--- config.mk ---
export PLATFORM = ihp-sg13g2
export DESIGN_NAME = vpu_ifetch_flat
export DESIGN_NICKNAME = d
export VERILOG_FILES = /design/src/rtl/vpu_ifetch_if.sv /design/src/rtl/vpu_ifetch.sv /design/src/flat_wrapper.sv
export SDC_FILE = /design/constraint.sdc
export NUM_CORES = 1
export LEC_CHECK = 0
export ABC_AREA = 1
export BUFFER_PORTS_ARGS = -buffer_cell sg13g2_buf_2
export CORE_MARGIN = 20
export CORE_UTILIZATION = 56
export CTS_CLUSTER_SIZE = 6
export DETAILED_ROUTE_END_ITERATION = 16
export PLACE_DENSITY = 0.76
export SYNTH_ARGS = -nofsm -noshare
export SYNTH_HDL_FRONTEND = slang
export SYNTH_SLANG_ARGS = --single-unit
export TNS_END_PERCENT = 10
--- constraint.sdc ---
create_clock -name clk -period 2.1 [get_ports clk]
set_clock_uncertainty 0.05 [all_clocks]
set_input_delay 0.21 -clock clk [delete_from_list [all_inputs] [get_ports clk]]
set_output_delay 0.21 -clock clk [all_outputs]
set_load 0.02 [all_outputs]
--- src/rtl/vpu_ifetch_if.sv ---
// Fetch-side bus bundle: program-memory read port plus the IR issue handshake.
interface vpu_ifetch_if #(
   parameter int ADDR_W = 8
);
   logic              imem_en;
   logic [ADDR_W-1:0] imem_addr;
   logic [31:0]       imem_rdata;
   logic [31:0]       ir;
   logic              ir_valid;
   logic              ir_ready;

   modport master (
      output imem_en, imem_addr, ir, ir_valid,
      input  imem_rdata, ir_ready
   );

   modport slave (
      input  imem_en, imem_addr, ir, ir_valid,
      output imem_rdata, ir_ready
   );
endinterface

--- src/rtl/vpu_ifetch.sv ---
// Instruction fetch/issue front end: reads program memory into a small FIFO and issues IR words
// until a HALT opcode returns.
//
// state   | meaning
// S_IDLE  | waiting for start, no reads
// S_FETCH | issuing reads while FIFO credit allows
// S_DRAIN | HALT seen, waiting for FIFO to empty
// S_DONE  | one-cycle done pulse, then back to idle
module vpu_ifetch #(
   parameter int       ADDR_W     = 8,
   parameter int       FIFO_DEPTH = 4,
   parameter logic [4:0] HALT_OP  = 5'b11111
) (
   input  logic              clk,
   input  logic              rst_n,
   input  logic              start_i,
   input  logic [ADDR_W-1:0] start_pc_i,
   input  logic              abort_i,
   vpu_ifetch_if.master      bus,
   output logic              busy_o,
   output logic              done_o,
   output logic [ADDR_W-1:0] pc_o,
   output logic [15:0]       instr_count_o
);

   localparam int PTR_W = $clog2(FIFO_DEPTH);
   localparam int CNT_W = PTR_W + 1;
   localparam int SUM_W = CNT_W + 1;

   typedef enum logic [1:0] {
      S_IDLE  = 2'd0,
      S_FETCH = 2'd1,
      S_DRAIN = 2'd2,
      S_DONE  = 2'd3
   } state_e;

   state_e            state_q, state_d;
   logic [31:0]       fifo_q [FIFO_DEPTH];
   logic [PTR_W-1:0]  rd_ptr_q, rd_ptr_d;
   logic [PTR_W-1:0]  wr_ptr_q, wr_ptr_d;
   logic [CNT_W-1:0]  count_q, count_d;
   logic              inflight_q, inflight_d;
   logic [ADDR_W-1:0] pc_q, pc_d;
   logic [15:0]       icnt_q, icnt_d;

   logic fifo_empty, fifo_full, credit_ok;
   logic start_ok, issue, halt_ret, push, pop;

   assign fifo_empty = (count_q == '0);
   assign fifo_full  = (count_q == CNT_W'(FIFO_DEPTH));
   // Credit uses this cycle's occupancy; a pop in the same cycle does not free a slot yet.
   assign credit_ok  = ({1'b0, count_q} + SUM_W'(inflight_q)) < SUM_W'(FIFO_DEPTH);
   assign start_ok   = (state_q == S_IDLE) && start_i && !abort_i;
   assign issue      = (state_q == S_FETCH) && credit_ok;
   assign halt_ret   = inflight_q && (bus.imem_rdata[31:27] == HALT_OP);
   assign push       = inflight_q && !halt_ret && !abort_i;
   assign pop        = !fifo_empty && bus.ir_ready;

   always_ff @(posedge clk or negedge rst_n) begin
      if (!rst_n) begin
         state_q    <= S_IDLE;
         rd_ptr_q   <= '0;
         wr_ptr_q   <= '0;
         count_q    <= '0;
         inflight_q <= 1'b0;
         pc_q       <= '0;
         icnt_q     <= '0;
      end else begin
         state_q    <= state_d;
         rd_ptr_q   <= rd_ptr_d;
         wr_ptr_q   <= wr_ptr_d;
         count_q    <= count_d;
         inflight_q <= inflight_d;
         pc_q       <= pc_d;
         icnt_q     <= icnt_d;
      end
   end

   // Storage needs no reset: ir is masked whenever the FIFO is empty.
   always_ff @(posedge clk) begin
      if (push) fifo_q[wr_ptr_q] <= bus.imem_rdata;
   end

   always_comb begin
      state_d = state_q;
      if (abort_i) begin
         state_d = S_IDLE;
      end else begin
         case (state_q)
            S_IDLE:  if (start_i) state_d = S_FETCH;
            S_FETCH: if (halt_ret) state_d = S_DRAIN;
            S_DRAIN: if (fifo_empty && !inflight_q) state_d = S_DONE;
            S_DONE:  state_d = S_IDLE;
            default: state_d = S_IDLE;
         endcase
      end
   end

   always_comb begin
      rd_ptr_d   = rd_ptr_q;
      wr_ptr_d   = wr_ptr_q;
      count_d    = count_q;
      inflight_d = inflight_q;
      pc_d       = pc_q;
      icnt_d     = icnt_q;
      if (pop && (icnt_q != 16'hFFFF)) icnt_d = icnt_q + 16'd1;
      if (abort_i || start_ok) begin
         rd_ptr_d   = '0;
         wr_ptr_d   = '0;
         count_d    = '0;
         inflight_d = 1'b0;
         if (start_ok) begin
            pc_d   = start_pc_i;
            icnt_d = '0;
         end
      end else begin
         if (push) wr_ptr_d = wr_ptr_q + PTR_W'(1);
         if (pop)  rd_ptr_d = rd_ptr_q + PTR_W'(1);
         case ({push, pop})
            2'b10:   count_d = count_q + CNT_W'(1);
            2'b01:   count_d = count_q - CNT_W'(1);
            default: count_d = count_q;
         endcase
         // A read launched alongside a returning HALT is dropped by never marking it in flight.
         inflight_d = issue && !halt_ret;
         if (issue) pc_d = pc_q + ADDR_W'(1);
      end
   end

   assign bus.imem_en   = issue;
   assign bus.imem_addr = pc_q;
   assign bus.ir_valid  = !fifo_empty;
   assign bus.ir        = fifo_empty ? 32'd0 : fifo_q[rd_ptr_q];
   assign busy_o        = (state_q != S_IDLE);
   assign done_o        = (state_q == S_DONE);
   assign pc_o          = pc_q;
   assign instr_count_o = icnt_q;

   a_no_overflow: assert property (@(posedge clk) disable iff (!rst_n)
      !(push && fifo_full && !pop));
   a_count_range: assert property (@(posedge clk) disable iff (!rst_n)
      count_q <= CNT_W'(FIFO_DEPTH));

endmodule

--- src/flat_wrapper.sv ---
// flat-port wrapper written by rule: the top's interface ports become plain ports
module vpu_ifetch_flat 
#(
   parameter int       ADDR_W     = 8,
   parameter int       FIFO_DEPTH = 4,
   parameter logic [4:0] HALT_OP  = 5'b11111
)
  (clk, rst_n, start_i, start_pc_i, abort_i, busy_o, done_o, pc_o, instr_count_o, bus_imem_en, bus_imem_addr, bus_ir, bus_ir_valid, bus_imem_rdata, bus_ir_ready);
  vpu_ifetch_if #(.ADDR_W(ADDR_W)) bus_i ();
  input  logic clk;
  input  logic rst_n;
  input  logic start_i;
  input  logic [ADDR_W-1:0] start_pc_i;
  input  logic abort_i;
  output logic busy_o;
  output logic done_o;
  output logic [ADDR_W-1:0] pc_o;
  output logic [15:0] instr_count_o;
  output wire logic [$bits(bus_i.imem_en)-1:0] bus_imem_en;
  output wire logic [$bits(bus_i.imem_addr)-1:0] bus_imem_addr;
  output wire logic [$bits(bus_i.ir)-1:0] bus_ir;
  output wire logic [$bits(bus_i.ir_valid)-1:0] bus_ir_valid;
  input wire logic [$bits(bus_i.imem_rdata)-1:0] bus_imem_rdata;
  input wire logic [$bits(bus_i.ir_ready)-1:0] bus_ir_ready;
  assign bus_imem_en = bus_i.imem_en;
  assign bus_imem_addr = bus_i.imem_addr;
  assign bus_ir = bus_i.ir;
  assign bus_ir_valid = bus_i.ir_valid;
  assign bus_i.imem_rdata = bus_imem_rdata;
  assign bus_i.ir_ready = bus_ir_ready;
  vpu_ifetch #(.ADDR_W(ADDR_W), .FIFO_DEPTH(FIFO_DEPTH), .HALT_OP(HALT_OP)) u_core (.clk(clk), .rst_n(rst_n), .start_i(start_i), .start_pc_i(start_pc_i), .abort_i(abort_i), .bus(bus_i), .busy_o(busy_o), .done_o(done_o), .pc_o(pc_o), .instr_count_o(instr_count_o));
endmodule
* Word-level counts from Yosys, hierarchy flattened
Memories as Yosys holds them, arrays and structs flattened.
Cells that the tools add are included.
** Storage, ports and cells
- Flip-flop bits (word level) :: 34
- Memory bits (writable) :: 128
- Input port bits :: 45
- Output and inout bits :: 68
- Logic and storage cells :: 72
- Memories kept :: 1
** Cells by class
- Add/subtract/negate cells :: 7
- $lt $le $gt $ge :: 1
- Equal/unequal tests :: 11
- Mux-type cells :: 21
- Reductions and logical operators :: 24
** Memory list
- u_core.fifo_q :: words 4, bits a word 32, rd ports 1, clocked after Yosys merged registers in 0, wr ports 1, RTL line vpu_ifetch.sv:38 : logic [31:0] fifo_q [FIFO_DEPTH];
** Operators by type and width (number)
- two-way mux 16 bit :: 3
- two-way mux 32 bit :: 1
- two-way mux 8 bit :: 3
- adder 16 x 1 -> 16 bit (second input constant) :: 1
- two-way mux 2 bit :: 8
- != test 16 bit (second input constant) :: 1
- logical AND 1 bit :: 10
- adder 8 x 1 -> 8 bit (second input constant) :: 1
- one-hot mux 2 bit (4 select lines) :: 1
- nonzero test 2 bit :: 4
- == test 2 bit (second input constant) :: 3
- != test 3 x 2 -> 1 bit (second input constant) :: 2
- one-hot mux 3 bit (2 select lines) :: 1
- == test 5 bit (second input constant) :: 1
- adder 2 x 1 -> 2 bit (second input constant) :: 2
- adder 3 x 1 -> 4 bit :: 1
- == test 2 x 1 -> 1 bit (second input constant) :: 2
- zero test 1 bit :: 4
- < comparator 4 x 3 -> 1 bit (second input constant) :: 1
- adder 3 x 1 -> 3 bit (second input constant) :: 1
- zero test 3 bit :: 1
- two-way mux 1 bit :: 3
- two-way mux 3 bit :: 1
- != test 3 bit (second input constant) :: 1
- 7 further kinds :: 7

* Depth between registers and ports, before layout
Gate-level depths: netlist of run 1.
- Word-level depth :: 8
- Depth in mapped cells :: 13
- Mapped depth without buffers :: 13

* Worst setup path after synthesis of run 1
No wires, ideal clock.
- Kind :: input to register
- From :: in bus_imem_rdata[28]
- To :: mem u_core.fifo_q[0][27]
- Data arrival time :: 1.062 ns
- Data required time :: 1.923 ns
- Path slack :: 0.862 ns
- Cell stages on the path :: 11
- Path through :: inv_1 -> nor4_1 -> nand3_1 -> and2_1 -> nand2_1 -> inv_1 -> nand3_1 -> buf_8 -> buf_8 -> nand2_1 -> o21ai_1
** On the way
- Word-level cells in the longest chain between the ends :: 7
** Ends and longest elaborated chain
- start: declaration :: RTL line flat_wrapper.sv:23 : input wire logic [$bits(bus_i.imem_rdata)-1:0] bus_imem_rdata;
- == test 5 bit :: RTL line vpu_ifetch.sv:55 : assign halt_ret = inflight_q && (bus.imem_rdata[31:27] == HALT_OP);
- logical AND 1 bit :: RTL line vpu_ifetch.sv:55
- zero test 1 bit :: RTL line vpu_ifetch.sv:56 : assign push = inflight_q && !halt_ret && !abort_i;
- logical AND 1 bit (2 in a row) :: RTL line vpu_ifetch.sv:56
- two-way mux 1 bit :: RTL line vpu_ifetch.sv:81 : if (push) fifo_q[wr_ptr_q] <= bus.imem_rdata;
- two-way mux 1 bit (not written as such) :: RTL line vpu_ifetch.sv:81
- end: declaration :: RTL line vpu_ifetch.sv:38
Every way passes these cells.

* Worst setup path after layout of run 1
- From :: reg u_core.rd_ptr_q[0]
- To :: out bus_ir[26]
** On the way
- Word-level cells in the longest chain between the ends :: 2
** Ends and longest elaborated chain
- start: declaration :: RTL line vpu_ifetch.sv:39 : logic [PTR_W-1:0] rd_ptr_q, rd_ptr_d;
- start signal: assignment :: RTL line vpu_ifetch.sv:70 : rd_ptr_q <= rd_ptr_d;
- memory read (4 x 32 bit)
- two-way mux 32 bit :: RTL line vpu_ifetch.sv:133 : assign bus.ir = fifo_empty ? 32'd0 : fifo_q[rd_ptr_q];
- end: declaration :: RTL line flat_wrapper.sv:21 : output wire logic [$bits(bus_i.ir)-1:0] bus_ir;
Every way passes these cells.

==> results.txt, run 1 <==
reg2reg start - u_core.inflight_q
io pins - 113
HP Class - in2reg
Final min period - 1.76 ns
Simple-Gate Fraction of Synth Area - 0.196
# DRC - 0
Data required, critical path - 1.84 ns
Setup Fix Bufs, Post-CTS - 0
largest net degree at the start of global routing - 17
largest family of logic cells by synthesized area - simple AND/OR/NAND/NOR gates
worst reg-to-reg path cell count - 11
dpl hpwl - 20.4 mm
DRT Wirelength - 26.9 mm
Port Buf Inserts - 112
Worst Setup SP - u_core.rd_ptr_q[0]
Cell Area, Synth - 14600 um^2
detail-routed via count per cell - 5.37
# fillers - 1192
Final Util - 0.719
Max rail drop VDD - 13000 uV
CP Max Fanout - 8
Final Cell Area - 17900 um^2
Routed WL per cell - 21.4 um
worst-path cell with the longest stage delay - buf_1
Yosys reg bits - 162
Mapped Cells - 935
Total Neg Setup Slack - 0 ns
failing checks - max-fanout violations
post-synthesis sequential area ratio - 0.545
Worst-path clk slew - 0.03 ns
chip width - 201 um
global-route wire length before repair - 42.6 mm
final count of pins violating max slew - 0
initial DRC count - 235
total power - 10800 uW
vias in the first global route - 6897
Synth cell types - 25
max-fanout violation count - 1
pwr dens - 606 nW/um^2
Ys Warns - 1
nets@finish - 1301
H-tree level count - 5
via count - 6750
Non-Filler Instances - 1256
RSZ-0062 raised after global routing - false
Worst Max-Slew Pin Slew - 0.336 ns
Initial Utilization - 0.584
initial antenna violation count - 0
syn avg cell area - 15.6 um^2
Core Footprint - 24900 um^2
r2r endpoint - u_core.fifo_q[3][9]
startpoint types - flip-flop
max-cap check violation count - 0
worst-path cell chain - inv_1, buf_1, buf_1, a21oi_1, o21ai_1, a21oi_1, buf_2
Max stage delay on crit path - 0.21 ns
R2R Setup Slk - 0.41 ns
outcome - finished with violations
Die Y - 201 um
final antenna-violating net count - 0
clk buf depth - 3
Worst-Skew Late Latency - 0.37 ns
DP Area - 16300 um^2
Ant. Diodes - 0
share of layout cells above drive strength 1 - 0.143
TAP cells - 0
xor and xnor area share after synthesis - 0.000997
Congestion Overflow GR - 0
Root Buffer - buf_8
Max Freq - 0.569 GHz
die area - 40500 um^2
Compound-Gate Fraction of Synth Area - 0.159
Hold Fails Final Rpt - 0
Final GP Congestion - 0.544
Placed Instances - 1202
multiplexer share of the synthesized area - 0
CTS Buf Count - 49
Final Setup Violations - 0
Total GRT Usage - 0.0899
First-pass DRT Iterations - 4
relative slew slack - 0.866
CTS tree - done
fin crit share - 0.836
Syn-to-layout area delta - 23.0%
Worst Setup End Kind - output port
Core Rows - 41
crit path kind - reg2out
Critical Path AT - 1.50 ns
clk sink count - 162
leak pwr - 0.547 uW
Worst Setup EP - bus_ir[26]
-- through the flow --
step	setup WS [ns]	hold WS (ns)
after global routing	0.151	0.00556
after CTS	0.280	0.00176
after global placement	0.423	0.225
final	0.344	0.0225
after floorplan	0.862	0.215
after detailed placement	0.322	0.228
-- Yosys cell counts --
cell | instances | area (um^2)
o21ai_1 | 174 | 1580
nand2_1 | 164 | 1190
dfrbpq_1 | 162 | 7940
inv_1 | 101 | 550
a21oi_1 | 75 | 680
nand2b_1 | 66 | 599
nand3_1 | 47 | 426
nor2_1 | 35 | 254
buf_1 | 34 | 247
buf_8 | 23 | 543
nor3_1 | 14 | 127
nor2b_1 | 6 | 54.4
a22oi_1 | 5 | 54.2
nand4_1 | 4 | 43.5
and2_1 | 3 | 27.2
buf_2 | 3 | 27.2
buf_4 | 3 | 43.5
inv_2 | 3 | 21.8
nor2_2 | 3 | 32.7
nor2b_2 | 3 | 38.1
nand2_2 | 2 | 21.8
nor4_1 | 2 | 21.8
nor3_2 | 1 | 16.3
tiehi | 1 | 7.26
xnor2_1 | 1 | 14.5
-- power breakdown --
| group | internal (uW) | switching, uW |
|---|---|---|
| registers | 5000 | 230 |
| clock network | 2260 | 1010 |
| logic | 895 | 1450 |
| total | 8160 | 2690 |
-- worst min path at each step --
stage / from / cells after the start / to / slack [ns]
2_1_floorplan: u_core.fifo_q[0][10] / 2 / u_core.fifo_q[0][10] / 0.21
3_3_place_gp: u_core.fifo_q[0][3] / 2 / u_core.fifo_q[0][3] / 0.22
3_5_place_dp: u_core.fifo_q[1][28] / 2 / u_core.fifo_q[1][28] / 0.23
4_1_cts: start_pc_i[6] / 3 / u_core.bus.imem_addr[6] / 0.002
5_1_grt: rst_n / 1 / u_core.instr_count_o[8] / 0.006
6_report: start_pc_i[6] / 3 / u_core.bus.imem_addr[6] / 0.02
-- layer usage --
metal   share of wire  routed length (um)  GRT usage  vias up
Metal1              -                   -          -     3683
Metal5              0                   0          0        -
Metal2           0.54               14500      0.219     2980
Metal4          0.016                 428          0        0
Metal3           0.45               12000      0.148       87
-- cell usage in the layout, fill, tap and decap left out, drive strengths merged --
cell           n
a21oi         75
a22oi          5
and2           3
buf          252
dfrbpq       162
dlygate4sd3    3
inv          106
nand2        166
nand2b        66
nand3         47
nand4          4
nor2          38
nor2b          9
nor3          15
nor4           2
o21ai        174
tiehi        128
xnor2          1
-- critical path: cells and delay by family, from the launching register on --
| family | cells | cell delay [ns] |
|---|---|---|
| flops | 1 | 0.17 |
| buf+inv | 4 | 0.68 |
| compound gates | 3 | 0.28 |
-- sequential cells by signal (all words and copies together) (netlist names) --
register	flops
u_core.fifo_q	128
u_core.instr_count_o	16
u_core.bus.imem_addr	8
u_core.count_q	3
u_core.rd_ptr_q	2
u_core.state_q	2
u_core.wr_ptr_q	2
u_core.inflight_q	1
-- area by class of cell --
| cell class | instances | area [um^2] | share of cell area |
|---|---|---|---|
| clock buffer | 49 | 1500 | 0.0840 |
| clock inverter | 2 | 10.9 | 0.000608 |
| inverter | 104 | 572 | 0.0319 |
| multi-input combinational | 605 | 5180 | 0.289 |
| sequential | 162 | 7940 | 0.443 |
| tie | 128 | 929 | 0.0519 |
| timing repair buffer | 206 | 1780 | 0.0992 |
-- what timing repair did --
| item | in CTS | in global routing |
|---|---|---|
| hold endpoints to repair | 3 | 0 |
| resized for setup | 0 | 0 |
| hold buffers | 3 | 0 |
-- logic make-up after synthesis --
group                  after synthesis
AO/OA/AOI/OAI                      254
XOR/XNOR                             1
buffers and inverters              167
flip-flops                         162
other                                1
AND/OR/NAND/NOR                    350
No activity file was read; power rests on OpenSTA's default activity.
==> run 2: changes to the inputs <==
==> constraint.sdc (replaced) <==
create_clock -name clk -period 1.7 [get_ports clk]
set_clock_uncertainty 0.05 [all_clocks]
set_input_delay 0.17 -clock clk [delete_from_list [all_inputs] [get_ports clk]]
set_output_delay 0.17 -clock clk [all_outputs]
set_load 0.02 [all_outputs]
==> run 2 against run 1 <==
  * The flow finishes with violations (max-fanout violations, negative setup slack)
  * Clock power is 24% higher
  * Setup slack worse by 0.38 ns
  * Via count is 2.8% higher
  * Total power is 25% higher
  * First-iteration DRC count is 15% higher
  * Core utilization is 3.4 points higher
  * Design area is 4.7% higher
  * Critical path type is now in2reg
  * Highest routed layer is now Metal5
==> results.txt, run 2 (synthesis gave the netlist of run 1 again) <==
most frequent cells in the layout - o21ai_1 (174), nand2_1 (163), dfrbpq_1 (161), buf_2 (141), tiehi (128)
H-tree level count - 5 (unchanged)
logic gate share of total power - 0.227 (+0.011)
Sw Share - 0.249 (+0.000724)
clock power share - 0.297 (-0.005)
clk sink count - 162 (unchanged)
failing checks - max-fanout violations, negative setup slack
Max rail drop VDD - 11700 uV (-9.9%)
Hold Path Depth - 3 (unchanged)
Hold Path End - u_core.fifo_q[0][9]
nets@finish - 1354 (+4.1%)
R2R Setup Slk - 0.08 ns (-0.33 ns)
io pins - 113 (unchanged)
Final GP Congestion - 0.547 (+0.51%)
via count - 6939 (+2.8%)
die area - 40500 um^2 (unchanged)
Port Buf Inserts - 112 (unchanged)
CP Max Fanout - 5 (-3)
First-pass DRT Iterations - 4 (unchanged)
leak pwr - 0.519 uW (-5.2%)
final count of pins violating max slew - 0 (unchanged)
Core Rows - 41 (unchanged)
Max Freq - 0.577 GHz
outcome - finished with violations
Worst Hold Launch - bus_imem_rdata[9]
largest net degree at the start of global routing - 17 (unchanged)
Total GRT Usage - 0.0925 (+0.00263)
global-route wire length before repair - 44.0 mm (+3.4%)
Worst-path clk slew - 0.02 ns (about the same)
reg2reg start - u_core.inflight_q
Largest Register - u_core.fifo_q
Final Setup Violations - 1 (+1)
Critical Path AT - 1.90 ns (+0.40 ns)
# fillers - 1095 (-8.1%)
chip width - 201 um (unchanged)
Routed WL per cell - 21.5 um (+0.43%)
CTS tree - done
most common cell after layout, fill and taps aside - o21ai_1
Root Buffer - buf_8
Congestion Overflow GR - 0 (unchanged)
max-cap check violation count - 0 (unchanged)
Die Y - 201 um (unchanged)
share of layout cells above drive strength 1 - 0.166 (+0.0233)
r2r endpoint - u_core.state_q[1]
initial DRC count - 271 (+15%)
# DRC - 0 (unchanged)
Hold Fails Final Rpt - 0 (unchanged)
relative slew slack - 0.896 (+0.0302)
fin crit share - 1.02
dpl hpwl - 20.3 mm (-0.42%)
Worst Max-Slew Pin Slew - 0.261 ns (-0.0757 ns)
max-fanout violation count - 1 (unchanged)
total power - 13600 uW (+25%)
Worst-Skew Late Latency - 0.36 ns (about the same)
Ant. Diodes - 0 (unchanged)
Final min period - 1.73 ns
final antenna-violating net count - 0 (unchanged)
initial antenna violation count - 0 (unchanged)
Cell Int Power - 10200 uW (+25%)
startpoint types - input pin
Worst Slack Setup Final - -0.0317 ns (-0.375 ns)
detail-routed via count per cell - 5.30 (-1.4%)
CTS Buf Count - 49 (unchanged)
HP Class - in2reg
DRT Wirelength - 28.2 mm (+4.7%)
switching power - 3380 uW (+26%)
Data required, critical path - 1.87 ns (+0.03 ns)
clk buf depth - 3 (unchanged)
Final Util - 0.752 (+0.0338)
vias in the first global route - 7083 (+2.7%)
worst reg-to-reg path cell count - 16 (+5)
pwr dens - 725 nW/um^2 (+20%)
Syn-to-layout area delta - 28.8%
RSZ-0062 raised after global routing - true
Initial Utilization - 0.584 (unchanged)
Seq pwr share - 0.476 (-0.006)
max reg flops - 128 (unchanged)
Core Footprint - 24900 um^2 (unchanged)
TAP cells - 0 (unchanged)
crit path kind - in2reg
Worst Setup End Kind - flip-flop
run 2: changes by cell type in the layout (fill, tap and decap cells not counted):
cell and change:
nand2_1 -1, dfrbpq_1 -1, nor4_2 +1, inv_2 +2, inv_1 -2, nand2_2 +1
dlygate4sd3_1 +34, buf_1 -14, buf_8 +4, nor4_1 -1, dfrbpq_2 +1, buf_2 +27
buf_4 +2
run 2: layout make-up:
class	count	area [um^2]	share of cell area
Sequential cell	162	7940	0.423
Multi-Input combinational cell	605	5190	0.277
Clock buffer	49	1500	0.0802
Inverter	104	575	0.0307
Tie cell	128	929	0.0495
Clock inverter	2	10.9	0.000581
Timing Repair Buffer	259	2600	0.139
run 2: worst max-delay path by stage:
| stage | from | end | slack, ns | cells after the start |
|---|---|---|---|---|
| 2_1_floorplan | u_core.count_q[0] | u_core.instr_count_o[9] | 0.48 | 11 |
| 3_3_place_gp | bus_imem_rdata[28] | u_core.fifo_q[3][17] | 0.14 | 12 |
| 3_5_place_dp | bus_imem_rdata[28] | u_core.fifo_q[1][19] | 0.06 | 12 |
| 4_1_cts | u_core.count_q[0] | bus_ir[20] | 0.02 | 8 |
| 5_1_grt | bus_imem_rdata[28] | u_core.state_q[1] | -0.10 | 18 |
| 6_report | bus_imem_rdata[28] | u_core.state_q[1] | -0.03 | 18 |
run 2: critical path: stages:
cell	delay (ns)
dlygate4sd3_1	0.35
buf_2	0.07
inv_1	0.08
nor4_2	0.16
nand3_1	0.11
buf_4	0.10
buf_1	0.06
buf_1	0.06
buf_1	0.06
buf_1	0.06
buf_1	0.06
buf_1	0.06
buf_1	0.06
buf_1	0.06
buf_1	0.07
nand4_1	0.05
nand2_1	0.11
o21ai_1	0.13
run 2: timing repair:
item                       4_1_cts  5_1_grt
setup buffers                    0       12
gates resized for setup         10       17
hold buffers                    36        1
setup endpoints to repair       31       76
hold endpoints to repair        99        1
gates cloned                     0        0
pin swaps                        0        2
run 2: power by group through the flow:
stage / logic [uW] / clock network [uW] / registers (uW)
4_1_cts: 3030 / 4070 / 6470
3_5_place_dp: 2920 / 0 / 6510
5_1_grt: 3420 / 4240 / 6540
6_report: 3080 / 4040 / 6480
2_1_floorplan: 1910 / 0 / 6490
3_3_place_gp: 2860 / 0 / 6500
run 2: through the flow:
step | area (um^2) | cells | hold slack (ns) | setup TNS (ns) | worst slack [ns]
global route | 18800 | 1309 | 0.00842 | -0.176 | -0.102
global placement | 16500 | 1209 | 0.225 | 0 | 0.138
floorplan | 15500 | 1062 | 0.215 | 0 | 0.480
finish | 18800 | 1309 | 0.0219 | -0.0317 | -0.0317
detailed placement | 16500 | 1209 | 0.228 | 0 | 0.0623
CTS | 18600 | 1296 | 0.00143 | 0 | 0.0179
run 2: metal layers:
metal / vias up / track usage / wire, um
Metal1: 3782 / - / -
Metal4: 3 / 0 / 573
Metal5: - / 0 / 40
Metal3: 119 / 0.154 / 12500
Metal2: 3035 / 0.223 / 15000
